===== src/rtl/pseudo_spi_capt_pkg.sv =====
`default_nettype none
// ============================================================================
//  Module   : pseudo_spi_capt_pkg
//  Purpose  : Shared definitions for the pseudo-SPI capture block. Holds the
//             capture FSM encoding, the default SRAM/word widths and the
//             encodings of the companion serial-out interface so that both
//             directions of the analog link agree on one header.
//  Revision : 1.0 - initial release
// ============================================================================
package pseudo_spi_capt_pkg;

    // Default widths of the SRAM port and of one captured word
    localparam int DEF_MEMORY_DATA_WIDTH = 8;
    localparam int DEF_MEMORY_ADDR_WIDTH = 9;
    localparam int DEF_RESERVED_DATA_LEN = 8;

    // Widths of the word-count and phase-stretch inputs
    localparam int LEN_W = 8;
    localparam int DIV_W = 8;

    // Capture FSM states
    typedef enum logic [2:0] {
        ST_IDLE  = 3'd0,
        ST_LATCH = 3'd1,
        ST_SCK2  = 3'd2,
        ST_GAP2  = 3'd3,
        ST_SCK1  = 3'd4,
        ST_GAP1  = 3'd5,
        ST_WRITE = 3'd6,
        ST_DONE  = 3'd7
    } capt_state_e;

    // Serial-out interface states (used by the transmit side of the link)
    typedef enum logic [1:0] {
        SO_IDLE  = 2'd0,
        SO_LOAD  = 2'd1,
        SO_SHIFT = 2'd2,
        SO_DONE  = 2'd3
    } so_state_e;

endpackage : pseudo_spi_capt_pkg
`default_nettype wire


===== src/rtl/pseudo_spi_capt.sv =====
`default_nettype none
// ============================================================================
//  Module   : pseudo_spi_capt
//  Purpose  : Captures DATA_LEN serial words from an analog device and writes
//             them to an SRAM at descending addresses. One LAT strobe loads
//             the device, then each bit is clocked with a non-overlapping
//             SCLK2 / SCLK1 pair, each phase stretched to H = FREQ_DIV+1.
//  Ports    : CLK, RST_N (async, active low)
//             BGN         - level start, dropping it aborts
//             ADDR_BGN    - first SRAM address (counts down)
//             DATA_LEN    - number of words, 0 goes straight to done
//             FREQ_DIV    - phase stretch
//             SPI_SI      - serial data in, LSB first
//             SCLK1/SCLK2 - shift clocks, LAT - parallel-load strobe
//             A, CEN, D_WE, PO - SRAM write port (CEN/D_WE active low)
//             spi_is_done - held high until BGN is released
//  Revision : 1.0 - initial release
// ============================================================================
module pseudo_spi_capt
    import pseudo_spi_capt_pkg::*;
#(
    parameter int MEMORY_DATA_WIDTH = DEF_MEMORY_DATA_WIDTH,
    parameter int MEMORY_ADDR_WIDTH = DEF_MEMORY_ADDR_WIDTH,
    parameter int RESERVED_DATA_LEN = DEF_RESERVED_DATA_LEN
) (
    input  logic                         CLK,
    input  logic                         RST_N,
    input  logic                         BGN,
    input  logic [MEMORY_ADDR_WIDTH-1:0] ADDR_BGN,
    input  logic [LEN_W-1:0]             DATA_LEN,
    input  logic [DIV_W-1:0]             FREQ_DIV,
    input  logic                         SPI_SI,
    output logic                         SCLK1,
    output logic                         SCLK2,
    output logic                         LAT,
    output logic [MEMORY_ADDR_WIDTH-1:0] A,
    output logic                         CEN,
    output logic                         D_WE,
    output logic [MEMORY_DATA_WIDTH-1:0] PO,
    output logic                         spi_is_done
);

    localparam int BIT_W = (RESERVED_DATA_LEN > 1) ? $clog2(RESERVED_DATA_LEN) : 1;
    localparam logic [BIT_W-1:0] C_LAST_BIT = BIT_W'(RESERVED_DATA_LEN - 1);

    capt_state_e                    r_state;
    capt_state_e                    w_nxt;
    logic [DIV_W-1:0]               r_div;
    logic [DIV_W-1:0]               r_cnt;
    logic [LEN_W-1:0]               r_words;
    logic [BIT_W-1:0]               r_bit;
    logic [MEMORY_ADDR_WIDTH-1:0]   r_addr;
    logic [RESERVED_DATA_LEN-1:0]   r_shift;
    logic                           w_phase_end;
    logic [MEMORY_DATA_WIDTH-1:0]   w_word;

    logic                           r_sclk1;
    logic                           r_sclk2;
    logic                           r_lat;
    logic                           r_cen;
    logic                           r_dwe;
    logic [MEMORY_ADDR_WIDTH-1:0]   r_a;
    logic [MEMORY_DATA_WIDTH-1:0]   r_po;
    logic                           r_done;

    // Captured word resized to the SRAM word width
    assign w_word      = MEMORY_DATA_WIDTH'(r_shift);
    // Last cycle of an H-cycle phase (LATCH, SCK2, SCK1)
    assign w_phase_end = (r_cnt == r_div);

    always_comb begin
        w_nxt = r_state;
        case (r_state)
            ST_IDLE:  if (BGN) w_nxt = (DATA_LEN == '0) ? ST_DONE : ST_LATCH;
            ST_LATCH: if (w_phase_end) w_nxt = ST_SCK2;
            ST_SCK2:  if (w_phase_end) w_nxt = ST_GAP2;
            ST_GAP2:  w_nxt = ST_SCK1;
            ST_SCK1:  if (w_phase_end) w_nxt = ST_GAP1;
            ST_GAP1:  w_nxt = (r_bit == C_LAST_BIT) ? ST_WRITE : ST_SCK2;
            ST_WRITE: w_nxt = (r_words == LEN_W'(1)) ? ST_DONE : ST_SCK2;
            ST_DONE:  w_nxt = ST_DONE;
            default:  w_nxt = ST_IDLE;
        endcase
        // Releasing BGN anywhere outside IDLE abandons the transfer; DONE
        // uses the same path to return to IDLE.
        if ((r_state != ST_IDLE) && !BGN) begin
            w_nxt = ST_IDLE;
        end
    end

    // Outputs are registered from the next state so they line up exactly
    // with the cycles spent in each state.
    always_ff @(posedge CLK or negedge RST_N) begin
        if (!RST_N) begin
            r_state <= ST_IDLE;
            r_div   <= '0;
            r_cnt   <= '0;
            r_words <= '0;
            r_bit   <= '0;
            r_addr  <= '0;
            r_shift <= '0;
            r_sclk1 <= 1'b0;
            r_sclk2 <= 1'b0;
            r_lat   <= 1'b0;
            r_cen   <= 1'b1;
            r_dwe   <= 1'b1;
            r_a     <= '0;
            r_po    <= '0;
            r_done  <= 1'b0;
        end else begin
            r_state <= w_nxt;

            // Phase counter restarts on every state change
            r_cnt <= (w_nxt != r_state) ? '0 : r_cnt + DIV_W'(1);

            if ((r_state == ST_IDLE) && BGN) begin
                r_div   <= FREQ_DIV;
                r_words <= DATA_LEN;
                r_addr  <= ADDR_BGN;
                r_bit   <= '0;
            end

            // Sample on the edge that closes the last SCLK1 cycle
            if ((r_state == ST_SCK1) && w_phase_end) begin
                r_shift <= {SPI_SI, r_shift[RESERVED_DATA_LEN-1:1]};
            end

            if ((r_state == ST_GAP1) && (w_nxt == ST_SCK2)) begin
                r_bit <= r_bit + BIT_W'(1);
            end

            if (r_state == ST_WRITE) begin
                r_addr  <= r_addr - MEMORY_ADDR_WIDTH'(1);
                r_words <= r_words - LEN_W'(1);
                r_bit   <= '0;
            end

            r_sclk1 <= (w_nxt == ST_SCK1);
            r_sclk2 <= (w_nxt == ST_SCK2);
            r_lat   <= (w_nxt == ST_LATCH);
            r_cen   <= (w_nxt != ST_WRITE);
            r_dwe   <= (w_nxt != ST_WRITE);
            r_a     <= (w_nxt == ST_WRITE) ? r_addr : '0;
            if (w_nxt == ST_WRITE) begin
                r_po <= w_word;
            end
            r_done  <= (w_nxt == ST_DONE);
        end
    end

    assign SCLK1       = r_sclk1;
    assign SCLK2       = r_sclk2;
    assign LAT         = r_lat;
    assign CEN         = r_cen;
    assign D_WE        = r_dwe;
    assign A           = r_a;
    assign PO          = r_po;
    assign spi_is_done = r_done;

endmodule : pseudo_spi_capt
`default_nettype wire


===== config.mk =====
export PLATFORM = ihp-sg13g2
export DESIGN_NAME = pseudo_spi_capt
export DESIGN_NICKNAME = d
export VERILOG_FILES = /design/src/rtl/pseudo_spi_capt_pkg.sv /design/src/rtl/pseudo_spi_capt.sv
export SDC_FILE = /design/constraint.sdc
export NUM_CORES = 1
export LEC_CHECK = 0
export ABC_AREA = 1
export BUFFER_PORTS_ARGS = -buffer_cell sg13g2_buf_2
export CAP_MARGIN = 15
export CORE_ASPECT_RATIO = 1.1
export CORE_MARGIN = 22
export CORE_UTILIZATION = 56
export CTS_CLUSTER_DIAMETER = 40
export DETAILED_ROUTE_END_ITERATION = 16
export PLACE_DENSITY = 0.81
export SYNTH_ARGS = -nofsm -noshare
export SYNTH_HDL_FRONTEND = slang
export SYNTH_SLANG_ARGS = --single-unit

===== constraint.sdc =====
create_clock -name CLK -period 1.6 [get_ports CLK]
set_input_delay 0.16 -clock CLK [delete_from_list [all_inputs] [get_ports CLK]]
set_output_delay 0.16 -clock CLK [all_outputs]
set_load 0.005 [all_outputs]

==> results of run 1 <==
synth_stat cells (7+ instances only):
library cell  number
mux2_1             9
nor2b_1            8
nor2_1            42
nand3_1           26
a21oi_1           14
buf_1              7
nand2_1           48
dfrbpq_1          69
inv_1             41
a22oi_1            8
xnor2_1           16
o21ai_1           24
kinds of logic after synthesis:
group / after synthesis / share of synthesized area [%]
xor+xnor: 22 / 5.53
flops: 69 / 58.5
buf+inv: 51 / 5.40
mux: 9 / 2.83
compound gates: 48 / 7.91
simple gates: 142 / 19.8
final timing paths:
path | from | to | depth (start not counted)
max | r_state[1] | PO[2] | 12
min | ADDR_BGN[3] | r_addr[3] | 3
max reg2reg | r_state[1] | PO[2] | 12
min reg2reg | r_shift[4] | r_shift[3] | 2
max in group asynchronous | RST_N | SCLK2 | 3
min in group asynchronous | RST_N | r_words[3] | 1
stage by stage:
stage                     total power (µW)  hold WS, ps  setup WS (ps)  cell area (µm²)
after floorplan                       4010          257            273             5780
after global placement                4350          275            130             6360
after detailed placement              4420          285           56.0             6360
after CTS                             5670         1.23           57.1             6840
after global routing                  5970         1.83           7.82             7020
final                                 5670         25.0            114             7020
routing by layer:
metal	up-vias	track usage (%)
Metal4	0	0.182
Metal5	-	0
Metal2	1117	17.7
Metal1	1366	-
Metal3	59	10.3
sequential cells by signal, indices dropped and copies added, names as in the netlist, 3 cells and up:
name,cells
r_shift,8
r_state,3
A,9
PO,8
r_cnt,8
r_bit,3
r_div,8
r_words,8
r_addr,9
timing repair:
action	CTS	global route
hold buffers	2	8
hold endpoints to repair	2	8
setup buffers	0	3
endpoints found under the setup margin	0	20
gates resized for setup	0	7
worst max-delay path: cells and delay by family (launching register included):
family,cells,cell delay (ps)
buf+inv,1,170
flops,1,210
compound gates,1,70
simple gates,10,910
power breakdown:
| part | switching, µW | internal [µW] |
|---|---|---|
| sequential | 207 | 3000 |
| clock | 462 | 772 |
| combinational | 679 | 549 |
| total | 1350 | 4320 |
final cells by class:
type	count	area [µm²]	share of cell area, %
clock buffer	17	392	5.59
clock inverter	11	59.9	0.853
inverter	43	240	3.41
multi-input combinational	221	2100	30.0
sequential	69	3380	48.2
timing repair buffer	90	840	12.0
==> qor.csv, run 1 <==
metric,value,unit
final_cell_mix,"dfrbpq_1 (69), buf_2 (53), inv_1 (51), nand2_1 (45), nor2_1 (40)",
slowest_delay,210,ps
antenna_found_initial,0,
start_util,56.6,%
cp-start-kind,register,
fillers,491,
routed.top_layer,Metal4,
hold_viol,0,
end_kind,register,
relSlewSlack,90.1,%
dieWidth,141,µm
globalplace.congestion,0.502,
finalSetupTns,0,ps
drv_fanout,1,
pwr_density_cell,809,nW/µm²
period_needed,1490,ps
vias,2542,
rows,28,
syn_nets,370,
wl,9850,µm
status,"finished, violations left",
htree_levels,4,
hp-class,input pin to register,
cts.sinks,69,
grt_overflow,0,
placed_cells,410,
worst_slew_pin_slew,247,ps
path_cells,nor2_2 -> nand2_2 -> nor2_2 -> nand3_1 -> nand2_1 -> nor2b_1 -> nor2b_2 -> nand2_2 -> nor2_2 -> buf_1 -> nor2_1 -> a21oi_1,
cts-root-buf,buf_4,
critPathMostFrequentCell,nor2_2,
skew,5.83,ps
synth-seq-cells,69,
ys_types,24,
core,10200,µm²
required,1800,ps
cap_violations,0,
wl_metal4,299,µm
yosys.area.top_type_share,58.5,%
antenna_cells,0,
path_max_fanout,7,
ys.flop_type,dfrbpq_1,
finalCritPeriodShare,92.9,%
synth.largest_area_cell,dfrbpq_1,
wire_per_inst,21.8,µm
slowest_stage,dfrbpq_1,
violations,fanout limit,
arrival,1690,ps
cts.clk_slew.worst_paths,30,ps
final_common_cell,dfrbpq_1,
netlist_area,5780,µm²
max_freq,673,MHz
cts_tree,built,
ys_top_cells_by_area,"dfrbpq_1 (58%), nand2_1 (6.0%), nor2_1 (5.3%)",
grt.total_usage,6.80,%
wl_metal2,5320,µm
ios,52,
ir_worst_vdd,13700,µV
io_buffers,51,
cts_buffers,17,
final_max_slew_viol_count,0,
clk_latency,330,ps
grt_first_pass_wirelength,15900,µm
setup_viol,0,
syn2layout_area_growth,21.4,%
drc,0,
rsz0062_at_grt,false,
die_h,151,µm
viasPerCell,5.64,
grt_max_degree,17,
synthCells,341,
synth.avg_cell_area,16.9,µm²
fin_cells,451,
leakage,0.242,µW
drive_gt1_share,18.8,%
fin_util,68.7,%
die_area,21200,µm²
dp_hpwl,7500,µm
wl_metal3,4230,µm
ys_warn_count,1,
worst-setup-path-type,register to register,
drt_pass1_iterations,4,
grt_pass1_vias,2653,
well_tap_count,0,
synth_seq_area_share,58.5,%
ant_nets,0,
clock_path_buffers,2,
nets,471,
drt_iter0_drc,108,
r2r_slack,110,ps
Power figures use the tool's default switching activity.
==> run 2, diff against run 1 <==
--- a/config.mk
+++ b/config.mk
@@ -10,10 +10,11 @@
 export CAP_MARGIN = 15
 export CORE_ASPECT_RATIO = 1.1
 export CORE_MARGIN = 22
-export CORE_UTILIZATION = 56
+export CORE_UTILIZATION = 51
 export CTS_CLUSTER_DIAMETER = 40
 export DETAILED_ROUTE_END_ITERATION = 16
-export PLACE_DENSITY = 0.81
+export PLACE_DENSITY = 0.78
+export REMOVE_ABC_BUFFERS = 1
 export SYNTH_ARGS = -nofsm -noshare
 export SYNTH_HDL_FRONTEND = slang
 export SYNTH_SLANG_ARGS = --single-unit
==> constraint.sdc (replaced) <==
create_clock -name CLK -period 1.3 [get_ports CLK]
set_input_delay 0.13 -clock CLK [delete_from_list [all_inputs] [get_ports CLK]]
set_output_delay 0.13 -clock CLK [all_outputs]
set_load 0.005 [all_outputs]
==> run 2 against run 1 <==
The run ends with fanout limit, setup timing unresolved. Worst setup slack worse by 160 ps. Wire length up 13%. Sequential share of layout area shrank 4.9 points. Critical path type unchanged. Largest cell class unchanged. Highest routed layer unchanged.
==> qor.csv, run 2 (synthesized netlist as in run 1, its figures left out) <==
metric,value,unit,change
drc,0,,unchanged
drive_gt1_share,30.4,%,was 18.8%
final_common_cell,buf_1,,was dfrbpq_1
fillers,488,,was 491
grt_first_pass_wirelength,17000,µm,was 15900 µm
path_depth,13,,was 12
hold_viol,0,,unchanged
grt_pass1_vias,2807,,was 2653
slowest_stage,dfrbpq_2,,was dfrbpq_1
cp-endpoint,r_cnt[2],,was PO[2]
cp-start-kind,register,,unchanged
wl_metal2,6290,µm,was 5320 µm
drt_iter0_drc,162,,was 108
status,"finished, violations left",,unchanged
r2r_slack,-50,ps,was 110 ps
ir_worst_vdd,12500,µV,was 13700 µV
dieWidth,145,µm,was 141 µm
die_h,156,µm,was 151 µm
cts.sinks,69,,unchanged
skew,4.67,ps,was 5.83 ps
finalSetupTns,-524,ps,was 0 ps
routed.top_layer,Metal4,,unchanged
wl_metal3,4570,µm,was 4230 µm
globalplace.congestion,0.513,,was 0.502
rsz0062_at_grt,true,,was false
crit_family,simple AND/OR/NAND/NOR gates,,unchanged
grt_max_degree,17,,unchanged
nets,536,,was 471
leakage,0.264,µW,was 0.242 µW
dp_hpwl,8000,µm,was 7500 µm
drt_pass1_iterations,4,,unchanged
arrival,1560,ps,was 1690 ps
wl_metal4,312,µm,was 299 µm
antenna_found_initial,0,,unchanged
period_needed,1350,ps,was 1490 ps
antenna_cells,0,,unchanged
final_cell_mix,"buf_1 (67), buf_2 (63), dfrbpq_1 (56), inv_1 (49), nand2_1 (36)",,"was dfrbpq_1 (69), buf_2 (53), inv_1 (51), nand2_1 (45), nor2_1 (40)"
slowest_delay,200,ps,was 210 ps
path_cells,xnor2_1 -> nand2_1 -> nor2_2 -> buf_2 -> nand2_2 -> nand2_2 -> nand3_1 -> nand2_2 -> nand2_2 -> xnor2_1 -> nand2_2 -> buf_8 -> nor2_2,,was nor2_2 -> nand2_2 -> nor2_2 -> nand3_1 -> nand2_1 -> nor2b_1 -> nor2b_2 -> nand2_2 -> nor2_2 -> buf_1 -> nor2_1 -> a21oi_1
worst-setup-path-type,register to register,,unchanged
well_tap_count,0,,unchanged
clk_latency,330,ps,about the same
worst_slack,-47.9,ps,was 114 ps
pwr_density_cell,963,nW/µm²,was 809 nW/µm²
hp-class,input pin to register,,unchanged
required,1510,ps,was 1800 ps
cp.buffers_inverters,2,,was 1
die_area,22600,µm²,was 21200 µm²
cts_buffers,17,,unchanged
io_buffers,51,,unchanged
stdcell_area,7870,µm²,was 7020 µm²
timing.rr.end,r_cnt[2],,was PO[2]
dpl_worst_slack,-53.2,ps,was 56.0 ps
vias,2813,,was 2542
ios,52,,unchanged
wl,11200,µm,was 9850 µm
cts-root-buf,buf_4,,unchanged
critPathMostFrequentCell,nand2_2,,was nor2_2
setup_viol,24,,was 0
rows,29,,was 28
grt_overflow,0,,unchanged
timing.critical_path.from,r_div[0],,was r_state[1]
worst_slew_pin_slew,224,ps,was 247 ps
grt.total_usage,6.81,%,was 6.80%
final_max_slew_viol_count,0,,unchanged
max_freq,742,MHz,was 673 MHz
start_util,52.1,%,was 56.6%
violations,"fanout limit, setup timing",,was fanout limit
seq_area,3400,µm²,was 3380 µm²
power.total,7580,µW,was 5670 µW
relSlewSlack,91.1,%,was 90.1%
cap_violations,0,,unchanged
syn2layout_area_growth,36.2,%,was 21.4%
drv_fanout,1,,unchanged
r2r-start,r_div[0],,was r_state[1]
cts_tree,built,,unchanged
finalCritPeriodShare,104,%,was 92.9%
htree_levels,4,,unchanged
end_kind,register,,unchanged
multiInputGateArea,2270,µm²,was 2100 µm²
cts.clk_slew.worst_paths,30,ps,about the same
clock_path_buffers,2,,unchanged
core,11100,µm²,was 10200 µm²
wire_per_inst,21.7,µm,was 21.8 µm
viasPerCell,5.45,,was 5.64
ant_nets,0,,unchanged
dpl_cell_area,6660,µm²,was 6360 µm²
r2r.worst_path.cells,13,,was 12
path_max_fanout,8,,was 7
-- run 2: power by group --
group / switching [µW] / internal (µW)
combinational: 1050 / 1010
clock: 577 / 951
sequential: 257 / 3730
-- run 2: layout make-up --
class                           instances  area share (%)
Clock buffer                           17            4.98
Clock inverter                         11           0.761
Inverter                               43            3.09
Multi-Input combinational cell        221            28.8
Sequential cell                        69            43.3
Timing Repair Buffer                  155            19.1
-- run 2: worst min-delay path by stage --
stage | start | end | slack (ps) | cells past startpoint
after floorplan | RST_N | A[0] | 230 | 0
final | DATA_LEN[2] | r_words[2] | 20 | 3
after global routing | DATA_LEN[2] | r_words[2] | 2 | 3
after detailed placement | r_shift[2] | r_shift[1] | 280 | 2
after global placement | r_shift[3] | r_shift[2] | 280 | 2
after CTS | DATA_LEN[3] | r_words[3] | 0.9 | 3
-- run 2: stage by stage --
stage	hold slack [ps]	std cells	utilization, %
final	22.6	516	70.9
after global routing	1.67	516	70.9
after CTS	0.858	503	67.6
after detailed placement	283	447	60.0
after global placement	276	447	60.0
after floorplan	227	333	-
-- run 2: repair_timing --
action	CTS	global route
pin swaps	7	20
gates resized for setup	18	57
hold buffers	15	4
endpoints found under the hold margin	15	4
endpoints found under the setup margin	23	37
setup buffers	13	11
-- run 2: routing by layer --
| layer | vias to the layer above | global-route usage, % |
|---|---|---|
| Metal3 | 63 | 10.3 |
| Metal4 | 0 | 0 |
| Metal5 | - | 0 |
| Metal2 | 1248 | 18.0 |
| Metal1 | 1502 | - |
-- run 2: worst reg2reg max path, delay by kind of cell (launching register included) --
| family | cells | stage delay, ps |
|---|---|---|
| AND/OR/NAND/NOR | 9 | 670 |
| flip-flops | 1 | 200 |
| XOR/XNOR | 2 | 180 |
| buffers and inverters | 2 | 190 |
==> run 3, diff against run 2 <==
--- a/config.mk
+++ b/config.mk
@@ -6,14 +6,13 @@
 export NUM_CORES = 1
 export LEC_CHECK = 0
 export ABC_AREA = 1
-export BUFFER_PORTS_ARGS = -buffer_cell sg13g2_buf_2
 export CAP_MARGIN = 15
 export CORE_ASPECT_RATIO = 1.1
 export CORE_MARGIN = 22
-export CORE_UTILIZATION = 51
+export CORE_UTILIZATION = 24
 export CTS_CLUSTER_DIAMETER = 40
 export DETAILED_ROUTE_END_ITERATION = 16
-export PLACE_DENSITY = 0.78
+export DONT_BUFFER_PORTS = 1
 export REMOVE_ABC_BUFFERS = 1
 export SYNTH_ARGS = -nofsm -noshare
 export SYNTH_HDL_FRONTEND = slang
==> run 3 against run 2 <==
The run still ends with fanout limit, setup timing unresolved. Cell count is 10% lower. Wire length is 4.2% higher. Critical path type unchanged. Total power is 12% higher. Critical endpoint is now r_cnt[6]. Register-to-register slack hardly changed.
==> qor.csv, run 3 (synthesized netlist as in run 1, its figures left out) <==
metric,value,unit,change
grt_first_pass_wirelength,17500,µm,was 17000 µm
rows,42,,was 29
pwr_density_cell,1080,nW/µm²,was 963 nW/µm²
grt_max_degree,22,,was 17
dp_hpwl,8060,µm,was 8000 µm
drt_pass1_iterations,4,,unchanged
status,"finished, violations left",,unchanged
final_common_cell,dfrbpq_1,,was buf_1
end_kind,register,,unchanged
min_from,DATA_LEN[4],,was DATA_LEN[2]
wl,11700,µm,was 11200 µm
leakage,1.03,µW,was 0.264 µW
min_path_cells,2,,was 3
period_needed,1350,ps,about the same
wire_per_inst,25.2,µm,was 21.7 µm
clk_latency,300,ps,was 330 ps
wl_metal3,5010,µm,was 4570 µm
cp-start-kind,register,,unchanged
violations,"fanout limit, setup timing",,unchanged
final_max_slew_viol_count,0,,unchanged
r2r_slack,-50,ps,about the same
vias,2548,,was 2813
drt_iter0_drc,45,,was 162
cts_tree,built,,unchanged
clock_path_buffers,2,,unchanged
ios,52,,unchanged
setup_viol,15,,was 24
worst_slew_pin_slew,266,ps,was 224 ps
wl_metal4,154,µm,was 312 µm
core,23500,µm²,was 11100 µm²
antenna_cells,0,,unchanged
worst_slack,-50.5,ps,was -47.9 ps
fillers,1521,,was 488
relSlewSlack,89.4,%,was 91.1%
nets,483,,was 536
drv_fanout,1,,unchanged
path_max_fanout,8,,unchanged
required,1480,ps,was 1510 ps
r2r.worst_path.cells,13,,unchanged
cts_buffers,17,,unchanged
rsz0062_at_grt,true,,unchanged
grt_overflow,0,,unchanged
drive_gt1_share,19.4,%,was 30.4%
die_h,207,µm,was 156 µm
grt_pass1_vias,2697,,was 2807
final_cell_mix,"dfrbpq_1 (64), buf_1 (58), inv_1 (52), nand2_1 (37), dlygate4sd3_1 (27)",,"was buf_1 (67), buf_2 (63), dfrbpq_1 (56), inv_1 (49), nand2_1 (36)"
ant_nets,0,,unchanged
drc,0,,unchanged
htree_levels,4,,unchanged
skew,11.2,ps,was 4.67 ps
dpl_worst_slack,-70.8,ps,was -53.2 ps
cap_violations,0,,unchanged
globalplace.congestion,0.490,,was 0.513
die_area,39700,µm²,was 22600 µm²
worst-setup-path-type,register to register,,unchanged
start_util,24.6,%,was 52.1%
cts.clk_slew.worst_paths,30,ps,about the same
stdcell_area,7870,µm²,about the same
hold_viol,0,,unchanged
min_to,r_words[4],,was r_words[2]
r2r-start,r_state[0],,was r_div[0]
dpl_cell_area,6140,µm²,was 6660 µm²
ir_worst_vdd,16500,µV,was 12500 µV
cts-root-buf,buf_8,,was buf_4
grt.total_usage,3.98,%,was 6.81%
wl_metal2,6490,µm,was 6290 µm
dieWidth,192,µm,was 145 µm
well_tap_count,0,,unchanged
antenna_found_initial,0,,unchanged
arrival,1530,ps,was 1560 ps
cts.sinks,69,,unchanged
finalCritPeriodShare,104,%,about the same
max_freq,740,MHz,was 742 MHz
io_buffers,0,,was 51
timing.rr.end,r_cnt[6],,was r_cnt[2]
viasPerCell,5.50,,was 5.45
hp-class,input pin to register,,unchanged
syn2layout_area_growth,36.2,%,about the same
run 3: cell count changes in the layout (fill, tap and decap cells not counted), moves of 3 or more:
cell	before	now
inv_2	5	1
inv_1	49	52
buf_2	63	8
dfrbpq_1	56	64
buf_16	0	18
dlygate4sd3_1	19	27
buf_8	21	6
buf_1	67	58
dfrbpq_2	13	5
run 3: cell type report:
cell class,instances,area (µm²),share of cell area [%]
Sequential cell,69,3390,43.1
Multi-Input combinational cell,221,2250,28.6
Timing Repair Buffer,102,1170,14.9
Clock buffer,17,749,9.52
Inverter,43,249,3.16
Clock inverter,11,59.9,0.761
run 3: metrics by stage:
stage | cells | util (%) | power [µW] | setup TNS [ps] | hold WS (ps)
2_1_floorplan | 333 | - | 4920 | -7890 | 227
3_3_place_gp | 385 | 26.2 | 5460 | 0 | 248
3_5_place_dp | 385 | 26.2 | 5510 | -734 | 259
4_1_cts | 446 | 32.0 | 8420 | -161 | 3.54
5_1_grt | 463 | 33.5 | 8930 | -3010 | 6.16
6_report | 463 | 33.5 | 8520 | -434 | 18.3
run 3: how the worst max path moves through the flow:
stage,startpoint,end,slack [ps],cells past startpoint
after global routing,r_div[6],PO[3],-140,13
after global placement,r_div[0],r_cnt[2],2,12
final,r_state[0],r_cnt[6],-50,13
after detailed placement,r_div[2],r_bit[1],-70,12
after CTS,r_state[0],r_cnt[2],-20,13
after floorplan,r_state[1],A[0],-320,11
run 3: power breakdown:
group	total [µW]	switching, µW	internal, µW
sequential	3970	262	3710
combinational	1920	989	936
clock	2620	760	1860
run 3: timing repair:
action                                  in CTS  in global routing
hold buffers                                27                  0
endpoints found under the hold margin       42                  0
setup buffers                                6                  8
gates resized for setup                     20                 42
pin swaps                                    6                 14
endpoints found under the setup margin      29                 34
run 3: critical path: stages (launching register included):
cell and delay (ps):
dfrbpq_2 190, nor2_2 70, nand2_2 60, nor2_2 90
nand3_1 170, nand2_1 80, nor2b_2 50, nor2b_2 80
buf_2 100, xnor2_1 60, nor2_1 90, nand2_2 70
buf_8 100, nor2_1 50
run 3: routing by layer:
metal | vias to the layer above | share of wire (%) | global-route usage [%]
Metal4 | 0 | 1.3 | 0
Metal2 | 1121 | 56 | 10.1
Metal3 | 30 | 43 | 6.25
Metal1 | 1397 | - | -
Metal5 | - | 0 | 0
